===== config.mk =====
export PLATFORM = ihp-sg13g2
export DESIGN_NAME = fround_pipe
export DESIGN_NICKNAME = d
export VERILOG_FILES = /design/src/rtl/fround_pipe.sv
export SDC_FILE = /design/constraint.sdc
export NUM_CORES = 1
export LEC_CHECK = 0
export ABC_AREA = 1
export BUFFER_PORTS_ARGS = -buffer_cell sg13g2_buf_2
export CAP_MARGIN = 25
export CORE_ASPECT_RATIO = 1.4
export CORE_MARGIN = 24
export CORE_UTILIZATION = 45
export DETAILED_ROUTE_END_ITERATION = 8
export PLACE_DENSITY_LB_ADDON = 0.1
export SLEW_MARGIN = 40
export SYNTH_ARGS = -nofsm -noshare
export SYNTH_HDL_FRONTEND = slang
export SYNTH_SLANG_ARGS = --single-unit

===== constraint.sdc =====
create_clock -name clk -period 2.6 [get_ports clk]
set_clock_uncertainty 0.15 [all_clocks]
set_input_delay 0.52 -clock clk [delete_from_list [all_inputs] [get_ports clk]]
set_output_delay 0.52 -clock clk [all_outputs]
set_load 0.02 [all_outputs]

===== src/rtl/fround_pipe.sv =====
// ---------------------------------------------------------------------------
// fround_pipe
//
// Round-to-integral unit for IEEE-754 binary formats. Each operation selects
// one of four rounding modes; the result stays in floating-point format and
// an inexact flag reports whether any fraction bits were discarded.
//
// Two register stages with valid/ready flow control:
//   stage 1: classify the operand, clear its fraction bits, and work out the
//            increment and the inexact flag (or pick a special-result code)
//   stage 2: add the increment to the integer significand, handle the carry
//            into the exponent, and pack the result
//
// Handshake: a transfer happens on any clock edge where valid and ready are
// both 1. The pipe advances (adv) whenever the output register is empty or
// its contents are being taken. in_ready is adv itself, so an operand is
// accepted exactly when the whole pipe moves. When adv is 0 every stage
// holds and out_* stay stable.
//
// Ports
//   clk          clock, all state on the rising edge
//   rst          synchronous reset, active-high; drops every in-flight op
//   in_valid     operand valid
//   in_ready     unit accepts an operand this cycle
//   in_data      operand {sign, exp, man}
//   in_mode      00 RNE, 01 FLOOR (-inf), 10 CEIL (+inf), 11 TRUNC (to 0)
//   out_valid    result valid
//   out_ready    consumer takes the result this cycle
//   out_data     rounded result {sign, exp, man}
//   out_inexact  1 when the result differs from the operand
// ---------------------------------------------------------------------------
module fround_pipe #(
    parameter int EXP_W = 8,
    parameter int MAN_W = 23
) (
    input  logic                   clk,
    input  logic                   rst,
    input  logic                   in_valid,
    output logic                   in_ready,
    input  logic [EXP_W+MAN_W:0]   in_data,
    input  logic [1:0]             in_mode,
    output logic                   out_valid,
    input  logic                   out_ready,
    output logic [EXP_W+MAN_W:0]   out_data,
    output logic                   out_inexact
);

    localparam int W    = 1 + EXP_W + MAN_W;
    localparam int BIAS = 2**(EXP_W-1) - 1;

    localparam logic [EXP_W-1:0] EXP_ONES = '1;
    localparam logic [EXP_W-1:0] EXP_ZERO = '0;
    localparam logic [EXP_W-1:0] EXP_BIAS = EXP_W'(BIAS);
    localparam logic [EXP_W-1:0] EXP_HALF = EXP_W'(BIAS - 1);

    localparam logic [1:0] MODE_RNE   = 2'b00;
    localparam logic [1:0] MODE_FLOOR = 2'b01;
    localparam logic [1:0] MODE_CEIL  = 2'b10;
    localparam logic [1:0] MODE_TRUNC = 2'b11;

    // What stage 2 has to do with the stage-1 fields.
    typedef enum logic [1:0] {
        K_ROUND = 2'b00,   // add increment to masked significand
        K_PASS  = 2'b01,   // emit {sign, exp, man} as stored
        K_ZERO  = 2'b10,   // signed zero
        K_ONE   = 2'b11    // signed 1.0
    } kind_t;

    // -----------------------------------------------------------------------
    // Flow control
    // -----------------------------------------------------------------------
    logic w_adv;

    logic r_s1_valid;
    logic r_out_valid;

    assign w_adv    = ~r_out_valid | out_ready;
    assign in_ready = w_adv;

    // -----------------------------------------------------------------------
    // Stage 1: classification and fraction analysis
    // -----------------------------------------------------------------------
    logic               w_sign;
    logic [EXP_W-1:0]   w_exp;
    logic [MAN_W-1:0]   w_man;

    // Number of fraction bits F = MAN_W - (exp - BIAS). Only meaningful for
    // the rounding path (1 <= F <= MAN_W); kept signed so out-of-range
    // exponents simply produce empty or full masks.
    int                 w_f;

    logic [MAN_W-1:0]   w_frac_mask;  // bits below the binary point
    logic [MAN_W-1:0]   w_half_mask;  // the bit worth exactly one half
    logic [MAN_W:0]     w_lsb_mask;   // integer LSB within {hidden, man}

    logic               w_frac_nz;
    logic               w_half;
    logic               w_sticky;
    logic               w_lsb;
    logic               w_inc;

    kind_t              w_kind;
    logic [MAN_W-1:0]   w_s1_man;
    logic [MAN_W:0]     w_inc_vec;
    logic               w_s1_inexact;

    always_comb begin
        w_sign = in_data[W-1];
        w_exp  = in_data[W-2:MAN_W];
        w_man  = in_data[MAN_W-1:0];

        w_f = MAN_W + BIAS - int'(w_exp);

        for (int i = 0; i < MAN_W; i++) begin
            w_frac_mask[i] = (i < w_f);
            w_half_mask[i] = (i == w_f - 1);
        end
        for (int i = 0; i <= MAN_W; i++) begin
            w_lsb_mask[i] = (i == w_f);
        end

        w_frac_nz = |(w_man & w_frac_mask);
        w_half    = |(w_man & w_half_mask);
        w_sticky  = |(w_man & w_frac_mask & ~w_half_mask);
        // When F == MAN_W the integer LSB is the hidden bit, hence the
        // leading 1 in the significand.
        w_lsb     = |({1'b1, w_man} & w_lsb_mask);

        case (in_mode)
            MODE_FLOOR: w_inc = w_sign & w_frac_nz;
            MODE_CEIL:  w_inc = ~w_sign & w_frac_nz;
            MODE_TRUNC: w_inc = 1'b0;
            default:    w_inc = w_half & (w_sticky | w_lsb);
        endcase

        // Default: ordinary rounding with 1 <= F <= MAN_W.
        w_kind       = K_ROUND;
        w_s1_man     = w_man & ~w_frac_mask;
        w_inc_vec    = w_inc ? w_lsb_mask : '0;
        w_s1_inexact = w_frac_nz;

        if (w_exp == EXP_ONES) begin
            // NaN is quietened by forcing the mantissa MSB; Inf passes.
            w_kind       = K_PASS;
            w_s1_man     = (w_man != '0) ? (w_man | {1'b1, {(MAN_W-1){1'b0}}}) : w_man;
            w_inc_vec    = '0;
            w_s1_inexact = 1'b0;
        end else if (w_exp == EXP_ZERO) begin
            // Zero and subnormals are treated as zero (DAZ).
            w_kind       = K_ZERO;
            w_inc_vec    = '0;
            w_s1_inexact = 1'b0;
        end else if (w_exp < EXP_BIAS) begin
            // 0 < |x| < 1: result is signed 0 or signed 1.0, always inexact.
            w_inc_vec    = '0;
            w_s1_inexact = 1'b1;
            case (in_mode)
                MODE_FLOOR: w_kind = w_sign ? K_ONE : K_ZERO;
                MODE_CEIL:  w_kind = w_sign ? K_ZERO : K_ONE;
                MODE_TRUNC: w_kind = K_ZERO;
                // An exact 0.5 ties to the even value 0; anything in
                // (0.5, 1) rounds to 1; smaller magnitudes go to 0.
                default:    w_kind = (w_exp == EXP_HALF && w_man != '0) ? K_ONE : K_ZERO;
            endcase
        end else if (w_f <= 0) begin
            // No fraction bits left: value is already integral.
            w_kind       = K_PASS;
            w_s1_man     = w_man;
            w_inc_vec    = '0;
            w_s1_inexact = 1'b0;
        end
    end

    kind_t              r_s1_kind;
    logic               r_s1_sign;
    logic [EXP_W-1:0]   r_s1_exp;
    logic [MAN_W-1:0]   r_s1_man;
    logic [MAN_W:0]     r_s1_inc_vec;
    logic               r_s1_inexact;

    // -----------------------------------------------------------------------
    // Stage 2: increment, carry, pack
    // -----------------------------------------------------------------------
    logic [MAN_W+1:0]   w_sum;
    logic [W-1:0]       w_result;

    always_comb begin
        // One spare bit above the hidden bit catches the carry-out.
        w_sum = {1'b0, 1'b1, r_s1_man} + {1'b0, r_s1_inc_vec};

        case (r_s1_kind)
            K_PASS: w_result = {r_s1_sign, r_s1_exp, r_s1_man};
            K_ZERO: w_result = {r_s1_sign, EXP_ZERO, {MAN_W{1'b0}}};
            K_ONE:  w_result = {r_s1_sign, EXP_BIAS, {MAN_W{1'b0}}};
            default: begin
                // A carry out of the hidden bit means the significand
                // became 2.0: bump the exponent and clear the mantissa.
                // The exponent cannot reach all-ones since E < MAN_W here.
                if (w_sum[MAN_W+1]) begin
                    w_result = {r_s1_sign, r_s1_exp + EXP_W'(1), {MAN_W{1'b0}}};
                end else begin
                    w_result = {r_s1_sign, r_s1_exp, w_sum[MAN_W-1:0]};
                end
            end
        endcase
    end

    logic [W-1:0]       r_out_data;
    logic               r_out_inexact;

    // -----------------------------------------------------------------------
    // Pipeline registers
    // -----------------------------------------------------------------------
    always_ff @(posedge clk) begin
        if (rst) begin
            r_s1_valid    <= 1'b0;
            r_s1_kind     <= K_ZERO;
            r_s1_sign     <= 1'b0;
            r_s1_exp      <= '0;
            r_s1_man      <= '0;
            r_s1_inc_vec  <= '0;
            r_s1_inexact  <= 1'b0;
            r_out_valid   <= 1'b0;
            r_out_data    <= '0;
            r_out_inexact <= 1'b0;
        end else if (w_adv) begin
            r_s1_valid <= in_valid;
            if (in_valid) begin
                r_s1_kind    <= w_kind;
                r_s1_sign    <= w_sign;
                r_s1_exp     <= w_exp;
                r_s1_man     <= w_s1_man;
                r_s1_inc_vec <= w_inc_vec;
                r_s1_inexact <= w_s1_inexact;
            end

            r_out_valid <= r_s1_valid;
            if (r_s1_valid) begin
                r_out_data    <= w_result;
                r_out_inexact <= r_s1_inexact;
            end
        end
    end

    assign out_valid   = r_out_valid;
    assign out_data    = r_out_data;
    assign out_inexact = r_out_inexact;

endmodule


==> impl_results.rst, run 1 <==
.. list-table::
   :header-rows: 1

   * - Metric
     - Value
   * - Status
     - finished, violations left
   * - Violated checks
     - fanout limit, setup timing
   * - Placer Congestion
     - 0.540
   * - Post-Synthesis Cell Area
     - 12200 um2
   * - Number of antenna violations at the first check in global routing
     - 0
   * - Highest fanout seen on the critical path
     - 8
   * - Average instance area after synthesis
     - 12.3 um2
   * - Worst setup path category
     - in -> reg
   * - Tightest Pin Transition
     - 0.393 ns
   * - Number of hold-slack violations in the final timing report
     - 0
   * - Gate count of the mapped netlist
     - 989
   * - Leakage
     - 0.706 uW
   * - Number of max-fanout violations in the final report
     - 1
   * - Die Height
     - 242 um
   * - Worst path setup slack after routing
     - -0.129 ns
   * - Number of synthesized register bits
     - 93
   * - CTS tree
     - done
   * - Vias in the first global route
     - 7310
   * - Core outline area
     - 26200 um2
   * - Final setup TNS
     - -2.82 ns
   * - Yosys warning total
     - 1
   * - Final Net Count
     - 1387
   * - Die width
     - 187 um
   * - Clock sink total
     - 93
   * - Per-cell routed wire length
     - 22.5 um
   * - Clock H-tree levels
     - 4
   * - Most used cell, CP
     - sg13g2_nor2_2
   * - Drt initial violations
     - 443
   * - Endpoint kind of the worst setup timing path
     - flop
   * - Total inserted antenna cells
     - 0
   * - Slowest library cell on the worst path
     - sg13g2_nand4_1
   * - Pin count of the biggest net entering global routing
     - 17
   * - Min Clock Period, post-route
     - 2.73 ns
   * - P&R area growth vs syn
     - 29.9%
   * - CP Launch Type
     - input pin
   * - Number of placed I/O pins
     - 73
   * - Taps Inserted
     - 0
   * - Site Rows
     - 50
   * - # Max-Cap Violations
     - 0
   * - Wirelength, routed
     - 30.4 mm
   * - Buffer depth of the longest clock path
     - 2
   * - Final count of pins violating max slew
     - 0
   * - Inserted Clock Buffers
     - 17
   * - Worst slew margin
     - 84.3%
   * - Die Footprint
     - 45300 um2
   * - Maximum clock rate
     - 366 MHz
   * - Maximum resistive drop on vdd
     - 0.00815 V
   * - Share of the yosys chip area belonging to registers
     - 37.5%
   * - Count of TritonRoute iterations in the first routing pass
     - 5
   * - Setup-failing EPs final
     - 24
   * - Final HPWL DP
     - 24.8 mm
   * - Number of buffers added to fix hold violations after cts
     - 0
   * - Post-synth top area cell
     - sg13g2_dfrbpq_1
   * - Global-route wire length before repair
     - 47.2 mm
   * - Clock Latency Late Sink
     - 0.30 ns
   * - P per Cell Area
     - 248 nW/um2
   * - Post-detailed-route via-to-cell ratio
     - 5.53
   * - Number of library cell types mapped by synthesis
     - 32
   * - Final worst path period share
     - 105%
   * - Remaining Overflow, GRT
     - 0
   * - CP Data Required Time
     - 2.63 ns
   * - Crit path largest cell delay
     - 0.16 ns
   * - Largest cells by area after synthesis
     - sg13g2_dfrbpq_1, sg13g2_nand2_1, sg13g2_a21oi_1
   * - Overall track demand over capacity in global routing
     - 9.22%
   * - Buffer type at the clock tree root
     - sg13g2_buf_8
   * - Type of the worst min-delay path
     - reg -> reg
   * - Detail Route Antenna Nets
     - 0
   * - Starting utilization of the core area
     - 46.3%
   * - Via count
     - 7469
   * - Share of the synthesized area in the top cell type
     - 37.5%
   * - Dominant delay contributor by cell family on the critical path
     - simple AND/OR/NAND/NOR gates
   * - Number of DRC violations after detailed routing
     - 0
   * - Commonest register cell after synthesis
     - sg13g2_dfrbpq_1
   * - Arrival @ worst endpoint
     - 2.75 ns
   * - Setup repair after global routing missed its margin
     - true
   * - Final-layout worst hold slack
     - 0.146 ns
   * - Number of input and output port buffers inserted
     - 72
   * - Fin util
     - 60.2%
   * - CP Cell Sequence
     - buf_4 -> inv_8 -> nor2_2 -> nor2_2 -> nor2_2 -> buf_1 -> xnor2_1 -> nand2b_2 -> xnor2_1 -> nand2_2 -> nor2_2 -> inv_4 -> buf_1 -> nor4_2 -> inv_1 -> a22oi_1 -> o21ai_1 -> a21oi_1 -> nand4_1 -> o21ai_1 -> nand2_2 -> buf_8 -> nand2_2 -> a21oi_2
   * - Share of layout cells above drive strength 1
     - 15.9%
   * - CP Buf/Inv Count
     - 7
   * - CTS clock-pin slew for the worst setup and hold paths
     - 0.03 ns
[path summary, 6_finish.rpt]
path               start          endpoint  slack, ns  depth (start not counted)
max          in_data[25]  r_s1_inc_vec[23]      -0.13                         24
min            r_s1_sign      out_data[31]       0.15                          2
max reg2reg  r_s1_man[2]      out_data[28]       0.21                         24
min reg2reg    r_s1_sign      out_data[31]       0.15                          2
[power by group]
| part | total, uW | switching [uW] | internal (uW) |
|---|---|---|---|
| sequential | 2040 | 28.3 | 2020 |
| combinational | 500 | 313 | 186 |
| clock | 1370 | 445 | 924 |
[layout by cell type (no fill, tap or decap), types with 4 or more instances in the layout]
master           count
sg13g2_nand3_1      53
sg13g2_nand3b_1      5
sg13g2_buf_2        81
sg13g2_buf_16       17
sg13g2_inv_2         5
sg13g2_nor2b_1       5
sg13g2_a22oi_1      13
sg13g2_or2_1        14
sg13g2_buf_1       205
sg13g2_inv_1       126
sg13g2_tiehi        93
sg13g2_a221oi_1      5
sg13g2_nor3_2        4
sg13g2_nor2_1       94
sg13g2_a21oi_1     120
sg13g2_nand2_2      42
sg13g2_dfrbpq_1     91
sg13g2_nor2_2       20
sg13g2_a21o_1        4
sg13g2_buf_8         6
sg13g2_o21ai_1      62
sg13g2_xor2_1        5
sg13g2_a21oi_2      25
sg13g2_nor3_1       14
sg13g2_nor4_1        8
sg13g2_nand2b_1      9
sg13g2_xnor2_1      16
sg13g2_nor4_2        4
sg13g2_nand2_1     173
sg13g2_nand4_1      17
[what timing repair did]
| item | 4_1_cts | 5_1_grt |
|---|---|---|
| setup buffers | 33 | 17 |
| endpoints found under the hold margin | 0 | 0 |
| pin swaps | 8 | 17 |
| gates resized for setup | 12 | 36 |
| setup endpoints to repair | 23 | 52 |
[area by class of cell]
| class | instances | area, um2 |
|---|---|---|
| flip-flops and latches | 93 | 4560 |
| multi-input cells | 718 | 6610 |
| inverters | 131 | 746 |
| clock inverters | 3 | 16.3 |
| repair buffers | 295 | 2430 |
| fillers | 1571 | 10400 |
| tie cells | 93 | 675 |
| clock buffers | 17 | 749 |
[per-stage QoR]
| stage | total power, uW | setup WS (ns) | instances | cell area, um2 |
|---|---|---|---|---|
| after global routing | 4060 | -0.271 | 1350 | 15800 |
| after global placement | 2520 | -0.351 | 1286 | 14500 |
| after CTS | 3920 | -0.0119 | 1338 | 15500 |
| after floorplan | 2330 | -0.0321 | 1081 | 12900 |
| after detailed placement | 2520 | -0.420 | 1286 | 14500 |
| final | 3910 | -0.129 | 1350 | 15800 |
[sequential cells by signal, indices dropped and copies added (netlist names)]
signal,count
r_s1_valid,1
r_s1_exp,8
out_inexact,1
r_s1_inexact,1
out_valid,1
r_s1_sign,1
out_data,32
r_s1_man,23
r_s1_kind,2
r_s1_inc_vec,23
[cells in the mapped netlist, types with 11 or more instances]
master,count
sg13g2_a21oi_2,20
sg13g2_nor2_2,11
sg13g2_xnor2_1,16
sg13g2_nor3_1,16
sg13g2_nand2_2,28
sg13g2_a21oi_1,125
sg13g2_inv_1,124
sg13g2_nor2_1,103
sg13g2_nand2_1,187
sg13g2_buf_1,41
sg13g2_nand3_1,53
sg13g2_or2_1,14
sg13g2_o21ai_1,62
sg13g2_a22oi_1,13
sg13g2_dfrbpq_1,93
sg13g2_nand4_1,17
[layer usage]
layer | part of all wire, % | wire length (um) | track usage [%]
Metal2 | 50 | 15300 | 23.3
Metal3 | 41 | 12600 | 13.7
Metal4 | 8.1 | 2460 | 0.893
Metal5 | 0 | 0 | 0
[kinds of logic after synthesis]
kind of cell | synth area share [%]
AO/OA/AOI/OAI | 18.5
XOR/XNOR | 2.51
AND/OR/NAND/NOR | 32.1
buffers and inverters | 9.30
flip-flops | 37.5
other | 0.0597
[worst reg2reg max path: cells and delay by family (launching register included)]
kind	cells	stage delay, ns
and+or+nand+nor	21	1.60
DFF	1	0.21
AOI/OAI and AO/OA	2	0.21
buffers and inverters	1	0.10
Note: power is estimated with default switching activity, not from simulation.
==> inputs of run 2 (changes only) <==
==> constraint.sdc (replaced) <==
create_clock -name clk -period 2.2 [get_ports clk]
set_clock_uncertainty 0.15 [all_clocks]
set_input_delay 0.44 -clock clk [delete_from_list [all_inputs] [get_ports clk]]
set_output_delay 0.44 -clock clk [all_outputs]
set_load 0.02 [all_outputs]
==> impl_results.rst, run 2 (synthesis gave the netlist of run 1 again) <==
.. list-table::
   :header-rows: 1

   * - Metric
     - Value
   * - Status
     - finished, violations left (unchanged)
   * - Violated checks
     - fanout limit, setup timing (unchanged)
   * - Int Pwr
     - 3730 uW (was 3130 uW)
   * - CTS clock-pin slew for the worst setup and hold paths
     - 0.03 ns (about the same)
   * - Commonest non-fill, non-tap cells in the layout
     - sg13g2_buf_1, sg13g2_nand2_1, sg13g2_inv_1 (unchanged)
   * - Final setup TNS
     - -16.80 ns (was -2.82 ns)
   * - Fraction of power consumed by the clock network
     - 34.4% (was 35.0%)
   * - R2R setup slack
     - -0.35 ns (was 0.21 ns)
   * - NetSw
     - 935 uW (was 787 uW)
   * - Most common cell after layout, fill and taps aside
     - sg13g2_buf_1 (unchanged)
   * - Sw Share
     - 20.0% (was 20.1%)
   * - Inserted Clock Buffers
     - 17 (unchanged)
   * - P per Cell Area
     - 271 nW/um2 (was 248 nW/um2)
   * - Slowest library cell on the worst path
     - sg13g2_nor4_2 (was sg13g2_nand4_1)
   * - CTS tree
     - done (unchanged)
   * - Maximum clock rate
     - 380 MHz
   * - Clock Latency Late Sink
     - 0.30 ns (about the same)
   * - Starting utilization of the core area
     - 46.3% (unchanged)
   * - Critical path destination
     - r_s1_inc_vec[17] (was r_s1_inc_vec[23])
   * - Share of layout cells above drive strength 1
     - 17.7% (was 15.9%)
   * - Detail Route Antenna Nets
     - 0 (unchanged)
   * - Per-cell routed wire length
     - 22.2 um (was 22.5 um)
   * - Metal4 WL post-DR
     - 3.34 mm (was 2.46 mm)
   * - Post-detailed-route via-to-cell ratio
     - 5.48 (was 5.53)
   * - Final Net Count
     - 1530 (was 1387)
   * - Clock H-tree levels
     - 4 (unchanged)
   * - Number of antenna violations at the first check in global routing
     - 0 (unchanged)
   * - P&R area growth vs syn
     - 41.8% (was 29.9%)
   * - Maximum resistive drop on vdd
     - 0.00824 V (was 0.00815 V)
   * - Fin util
     - 65.7% (was 60.2%)
   * - Tightest Pin Transition
     - 0.452 ns (was 0.393 ns)
   * - Leakage
     - 0.651 uW (was 0.706 uW)
   * - Number of max-fanout violations in the final report
     - 1 (unchanged)
   * - Total inserted antenna cells
     - 0 (unchanged)
   * - Part of the power in combinational logic
     - 13.8% (was 12.8%)
   * - Sum of Metal3 wire segment lengths after detailed routing
     - 13.0 mm (was 12.6 mm)
   * - Final count of pins violating max slew
     - 0 (unchanged)
   * - Via count
     - 8185 (was 7469)
   * - Core outline area
     - 26200 um2 (unchanged)
   * - Site Rows
     - 50 (unchanged)
   * - Taps Inserted
     - 0 (unchanged)
   * - Die width
     - 187 um (unchanged)
   * - Setup-failing EPs final
     - 55 (was 24)
   * - # Max-Cap Violations
     - 0 (unchanged)
   * - Wirelength, routed
     - 33.2 mm (was 30.4 mm)
   * - Die Height
     - 242 um (unchanged)
   * - Final standard cell count with taps included and fillers excluded
     - 1493 (was 1350)
   * - Highest fanout seen on the critical path
     - 8 (unchanged)
   * - Flip-flop count of the largest register, all copies and words added
     - 32 (unchanged)
   * - Number of placed I/O pins
     - 73 (unchanged)
   * - Min Clock Period, post-route
     - 2.63 ns
   * - Setup repair after global routing missed its margin
     - true (unchanged)
   * - Worst path setup slack after routing
     - -0.431 ns (was -0.129 ns)
   * - Vias in the first global route
     - 7930 (was 7310)
   * - Highest routing layer actually used
     - Metal5 (was Metal4)
   * - Die Footprint
     - 45300 um2 (unchanged)
   * - CP Launch Type
     - input pin (unchanged)
   * - # placed instances
     - 1345 (was 1286)
   * - Final HPWL DP
     - 25.5 mm (was 24.8 mm)
   * - Register share of total power
     - 51.7% (was 52.2%)
   * - Number of DRC violations after detailed routing
     - 0 (unchanged)
   * - Drt initial violations
     - 567 (was 443)
   * - Clock sink total
     - 93 (unchanged)
   * - Buffer type at the clock tree root
     - sg13g2_buf_8 (unchanged)
   * - Type of the worst min-delay path
     - reg -> reg (unchanged)
   * - Final-layout worst hold slack
     - 0.146 ns (about the same)
   * - Global-route wire length before repair
     - 51.7 mm (was 47.2 mm)
   * - Worst slew margin
     - 82.0% (was 84.3%)
   * - R2R depth
     - 27 (was 24)
   * - Number of input and output port buffers inserted
     - 72 (unchanged)
   * - Launching point of the worst reg2reg path
     - r_s1_man[1] (was r_s1_man[2])
   * - Arrival @ worst endpoint
     - 2.64 ns (was 2.75 ns)
   * - Crit path largest cell delay
     - 0.16 ns (about the same)
   * - CP Data Required Time
     - 2.21 ns (was 2.63 ns)
   * - Number of hold-slack violations in the final timing report
     - 0 (unchanged)
   * - Dominant delay contributor by cell family on the critical path
     - simple AND/OR/NAND/NOR gates (unchanged)
   * - Count of TritonRoute iterations in the first routing pass
     - 5 (unchanged)
   * - Overall track demand over capacity in global routing
     - 10.0% (was 9.22%)
   * - Critical Path Stages
     - 27 (was 24)
   * - Endpoint kind of the worst setup timing path
     - flop (unchanged)
   * - Remaining Overflow, GRT
     - 0 (unchanged)
   * - Worst setup path category
     - in -> reg (unchanged)
   * - Pin count of the biggest net entering global routing
     - 17 (unchanged)
   * - Detailed-routing wirelength on Metal2
     - 16.8 mm (was 15.3 mm)
   * - CP startpoint
     - in_data[24] (was in_data[25])
   * - Setup Slack @ Placement
     - -0.816 ns (was -0.420 ns)
   * - CP Buf/Inv Count
     - 6 (was 7)
   * - Final worst path period share
     - 120%
   * - Buffer depth of the longest clock path
     - 2 (unchanged)
   * - Placer Congestion
     - 0.575 (was 0.540)
   * - Worst reg2reg path endpoint
     - out_data[30] (was out_data[28])
-- run 2: changes by cell type in the layout (fill, tap and decap cells not counted), moves of 5 or more --
cell,delta
sg13g2_buf_8,+5
sg13g2_a21oi_2,+8
sg13g2_buf_16,+5
sg13g2_buf_1,+119
sg13g2_a21oi_1,-8
sg13g2_nand2_1,-18
sg13g2_nand2_2,+18
sg13g2_buf_2,+12
-- run 2: metrics by stage --
stage | cell area, um2 | power [uW]
finish | 17200 | 4670
global route | 17200 | 4840
CTS | 17000 | 4680
detailed placement | 14900 | 3000
global placement | 14900 | 3000
floorplan | 12900 | 2750
-- run 2: what timing repair did --
action	in CTS	in global routing
pin swaps	25	26
setup buffers	129	24
gates resized for setup	51	54
hold buffers	0	0
setup endpoints to repair	54	57
-- run 2: area by class of cell --
| class | instances | area [um2] |
|---|---|---|
| Multi-Input combinational cell | 718 | 6710 |
| Clock inverter | 3 | 16.3 |
| Clock buffer | 17 | 749 |
| Fill cell | 1441 | 8980 |
| Inverter | 131 | 746 |
| Sequential cell | 93 | 4560 |
| Timing Repair Buffer | 438 | 3780 |
| Tie cell | 93 | 675 |
-- run 2: routing by layer --
layer   track usage (%)  vias to the layer above
Metal2             26.3                     3555
Metal1                -                     4237
Metal5                0                        -
Metal4            0.982                        4
Metal3             14.2                      389
-- run 2: tightest hold or removal path, cell delays in order, from the launching register on --
cell and delay [ns]:
sg13g2_dfrbpq_1 0.18, sg13g2_inv_1 0.04, sg13g2_a21oi_1 0.05
-- run 2: worst min-delay path by stage --
| stage | cells past startpoint | startpoint | endpoint | slack (ns) |
|---|---|---|---|---|
| 2_1_floorplan | 2 | r_s1_inexact | out_inexact | 0.12 |
| 3_3_place_gp | 2 | out_data[30] | out_data[30] | 0.14 |
| 3_5_place_dp | 2 | r_s1_exp[3] | r_s1_exp[3] | 0.14 |
| 6_report | 2 | r_s1_inexact | out_inexact | 0.15 |
| 5_1_grt | 2 | r_s1_inexact | out_inexact | 0.17 |
| 4_1_cts | 2 | r_s1_inexact | out_inexact | 0.15 |
-- run 2: power by group through the flow --
| stage | clock (uW) | sequential, uW | combinational [uW] |
|---|---|---|---|
| after floorplan | 0 | 2450 | 305 |
| after global placement | 0 | 2430 | 562 |
| after detailed placement | 0 | 2430 | 564 |
| after CTS | 1640 | 2420 | 620 |
| after global routing | 1710 | 2420 | 712 |
| final | 1610 | 2420 | 646 |
==> inputs of run 3 (changes only) <==
--- a/config.mk
+++ b/config.mk
@@ -6,14 +6,15 @@
 export NUM_CORES = 1
 export LEC_CHECK = 0
 export ABC_AREA = 1
-export BUFFER_PORTS_ARGS = -buffer_cell sg13g2_buf_2
+export BUFFER_PORTS_ARGS = -buffer_cell sg13g2_buf_4
 export CAP_MARGIN = 25
 export CORE_ASPECT_RATIO = 1.4
 export CORE_MARGIN = 24
 export CORE_UTILIZATION = 45
+export CTS_BUF_LIST = sg13g2_buf_8 sg13g2_buf_16
 export DETAILED_ROUTE_END_ITERATION = 8
 export PLACE_DENSITY_LB_ADDON = 0.1
-export SLEW_MARGIN = 40
+export SLEW_MARGIN = 20
 export SYNTH_ARGS = -nofsm -noshare
 export SYNTH_HDL_FRONTEND = slang
 export SYNTH_SLANG_ARGS = --single-unit
==> impl_results.rst, run 3 (synthesis gave the netlist of run 1 again) <==
.. list-table::
   :header-rows: 1

   * - Metric
     - Value
   * - CP Launch Type
     - flop (was input pin)
   * - CTS tree
     - done (unchanged)
   * - Violated checks
     - fanout limit, setup timing (unchanged)
   * - Number of buffers added to fix hold violations after cts
     - 0 (unchanged)
   * - Final setup TNS
     - -19.90 ns (was -16.80 ns)
   * - Share of layout cells above drive strength 1
     - 17.3% (was 17.7%)
   * - Fin util
     - 67.1% (was 65.7%)
   * - Placer Congestion
     - 0.558 (was 0.575)
   * - Clock sink total
     - 93 (unchanged)
   * - P per Cell Area
     - 268 nW/um2 (was 271 nW/um2)
   * - Power consumption
     - 4730 uW (was 4670 uW)
   * - Number of placed I/O pins
     - 73 (unchanged)
   * - Routing layer with the top usage in global route
     - Metal2 (unchanged)
   * - Launching point of the worst reg2reg path
     - r_s1_inc_vec[1] (was r_s1_man[1])
   * - R2R setup slack
     - -0.46 ns (was -0.35 ns)
   * - Clock H-tree levels
     - 4 (unchanged)
   * - Detail Route Antenna Nets
     - 0 (unchanged)
   * - Remaining Overflow, GRT
     - 0 (unchanged)
   * - Commonest non-fill, non-tap cells in the layout
     - sg13g2_buf_1, sg13g2_nand2_1, sg13g2_inv_1 (unchanged)
   * - Multi-input gate area in the final layout
     - 6730 um2 (was 6710 um2)
   * - Final HPWL DP
     - 25.3 mm (was 25.5 mm)
   * - Via count
     - 8024 (was 8185)
   * - Worst path setup slack after routing
     - -0.464 ns (was -0.431 ns)
   * - Area used by sequential logic in the layout
     - 4560 um2 (about the same)
   * - Setup repair after global routing missed its margin
     - true (unchanged)
   * - Per-cell routed wire length
     - 22.0 um (was 22.2 um)
   * - Number of max-fanout violations in the final report
     - 1 (unchanged)
   * - Min-Delay Path Depth
     - 2 (unchanged)
   * - Metal2 layer usage reported by global route
     - 25.5% (was 26.3%)
   * - Drt initial violations
     - 477 (was 567)
   * - Post-detailed-route via-to-cell ratio
     - 5.37 (was 5.48)
   * - Metal3 routing resource usage after global routing
     - 14.0% (was 14.2%)
   * - Buffer type at the clock tree root
     - sg13g2_buf_8 (unchanged)
   * - Metal4 WL post-DR
     - 2.82 mm (was 3.34 mm)
   * - Die width
     - 187 um (unchanged)
   * - Most common cell after layout, fill and taps aside
     - sg13g2_buf_1 (unchanged)
   * - Buffer depth of the longest clock path
     - 2 (unchanged)
   * - Site Rows
     - 50 (unchanged)
   * - Leakage
     - 0.629 uW (was 0.651 uW)
   * - Overall track demand over capacity in global routing
     - 9.82% (was 10.0%)
   * - Die Height
     - 242 um (unchanged)
   * - Sum of Metal3 wire segment lengths after detailed routing
     - 12.7 mm (was 13.0 mm)
   * - Die Footprint
     - 45300 um2 (unchanged)
   * - Maximum resistive drop on vdd
     - 0.00682 V (was 0.00824 V)
   * - Tightest Pin Transition
     - 0.473 ns (was 0.452 ns)
   * - Min Clock Period, post-route
     - 2.66 ns (was 2.63 ns)
   * - Critical path destination
     - out_data[30] (was r_s1_inc_vec[17])
   * - Total inserted antenna cells
     - 0 (unchanged)
   * - P&R area growth vs syn
     - 44.9% (was 41.8%)
   * - Arrival @ worst endpoint
     - 2.69 ns (was 2.64 ns)
   * - Global-route wire length before repair
     - 50.3 mm (was 51.7 mm)
   * - Vias in the first global route
     - 7744 (was 7930)
   * - Worst setup path category
     - reg -> reg (was in -> reg)
   * - Setup Slack @ Placement
     - -0.736 ns (was -0.816 ns)
   * - CP Data Required Time
     - 2.23 ns (was 2.21 ns)
   * - CP startpoint
     - r_s1_inc_vec[1] (was in_data[24])
   * - Worst slew margin
     - 81.2% (was 82.0%)
   * - Wirelength, routed
     - 32.8 mm (was 33.2 mm)
   * - Highest fanout seen on the critical path
     - 3 (was 8)
   * - Number of DRC violations after detailed routing
     - 0 (unchanged)
   * - R2R depth
     - 26 (was 27)
   * - Clock Latency Late Sink
     - 0.30 ns (about the same)
   * - Number of hold-slack violations in the final timing report
     - 0 (unchanged)
   * - Final standard cell count with taps included and fillers excluded
     - 1494 (was 1493)
   * - Type of the worst min-delay path
     - reg -> reg (unchanged)
   * - Final Net Count
     - 1531 (was 1530)
   * - Maximum clock rate
     - 375 MHz (was 380 MHz)
   * - Flip-flop count of the largest register, all copies and words added
     - 32 (unchanged)
   * - # placed instances
     - 1347 (was 1345)
   * - Worst reg2reg path endpoint
     - out_data[30] (unchanged)
   * - Global-route track usage on Metal4
     - 1.04% (was 0.982%)
   * - Number of input and output port buffers inserted
     - 72 (unchanged)
   * - Count of TritonRoute iterations in the first routing pass
     - 5 (unchanged)
   * - Endpoint kind of the worst setup timing path
     - flop (unchanged)
   * - Final count of pins violating max slew
     - 0 (unchanged)
   * - Setup-failing EPs final
     - 55 (unchanged)
   * - Number of antenna violations at the first check in global routing
     - 0 (unchanged)
   * - Inserted Clock Buffers
     - 17 (unchanged)
   * - Pin count of the biggest net entering global routing
     - 17 (unchanged)
   * - CTS clock-pin slew for the worst setup and hold paths
     - 0.03 ns (about the same)
   * - Core outline area
     - 26200 um2 (unchanged)
   * - Fillers
     - 1441 (unchanged)
   * - Status
     - finished, violations left (unchanged)
   * - # Max-Cap Violations
     - 0 (unchanged)
   * - Final worst path period share
     - 121% (was 120%)
   * - Taps Inserted
     - 0 (unchanged)
   * - Starting utilization of the core area
     - 46.3% (unchanged)
   * - Detailed-routing wirelength on Metal2
     - 17.3 mm (was 16.8 mm)
-- run 3: cell types whose count changed in the layout (fill, tap and decap cells not counted), moves of 3 or more --
cell and change:
sg13g2_a21oi_1 -3, sg13g2_a21oi_2 +3, sg13g2_buf_1 +12, sg13g2_buf_2 -78
sg13g2_buf_4 +70, sg13g2_buf_8 -4, sg13g2_nor2_1 -4, sg13g2_nor2_2 +4
-- run 3: power by group --
| group | internal (uW) | switching, uW | total [uW] |
|---|---|---|---|
| Combinational | 300 | 394 | 694 |
| Sequential | 2380 | 35.1 | 2420 |
| Clock | 1090 | 522 | 1610 |
| Total | 3770 | 951 | 4730 |
-- run 3: routing by layer --
layer | vias up | share of wire (%)
Metal1 | 4221 | -
Metal2 | 3450 | 53
Metal3 | 349 | 39
Metal4 | 4 | 8.6
Metal5 | - | 0.0091
-- run 3: how the worst min path moves through the flow --
stage / from / to / slack [ns]
finish: r_s1_valid / r_s1_valid / 0.15
global route: r_s1_exp[5] / r_s1_exp[5] / 0.17
CTS: r_s1_valid / r_s1_valid / 0.16
detailed placement: r_s1_inexact / out_inexact / 0.15
global placement: r_s1_valid / r_s1_valid / 0.14
floorplan: r_s1_inexact / out_inexact / 0.12
-- run 3: cell type report --
type	count	share of cell area (%)
clock buffers	17	4.26
repair buffers	439	23.4
tie cells	93	3.83
inverters	131	4.25
multi-input cells	718	38.2
clock inverters	3	0.0928
flip-flops and latches	93	25.9
-- run 3: timing repair --
item	in CTS	in global routing
endpoints found under the setup margin	55	55
setup buffers	116	31
pin swaps	24	29
resized for setup	43	49
-- run 3: through the flow --
step / area [um2] / hold slack, ns
5_1_grt: 17600 / 0.173
3_3_place_gp: 15300 / 0.145
4_1_cts: 17200 / 0.158
2_1_floorplan: 12900 / 0.116
3_5_place_dp: 15300 / 0.148
6_report: 17600 / 0.153
-- run 3: worst max-delay path, stage by stage, from the launching register on --
cell	delay, ns
sg13g2_dfrbpq_1	0.20
sg13g2_nand2_2	0.06
sg13g2_o21ai_1	0.14
sg13g2_nand2_1	0.12
sg13g2_nand2_2	0.07
sg13g2_nand2_2	0.06
sg13g2_nand2_2	0.04
sg13g2_nand3_1	0.12
sg13g2_nand2_2	0.07
sg13g2_nand3_1	0.14
sg13g2_nand2_2	0.07
sg13g2_buf_1	0.07
sg13g2_nand3_1	0.08
sg13g2_nand2_1	0.07
sg13g2_nand3_1	0.09
sg13g2_nand2_2	0.06
sg13g2_nand2_2	0.05
sg13g2_nand2_2	0.05
sg13g2_nand3_1	0.14
sg13g2_nand2_2	0.07
sg13g2_nand3_1	0.12
sg13g2_buf_1	0.10
sg13g2_nor3_2	0.10
sg13g2_nand2_1	0.07
sg13g2_nand2b_1	0.04
sg13g2_nand3_1	0.09
sg13g2_a21oi_1	0.07
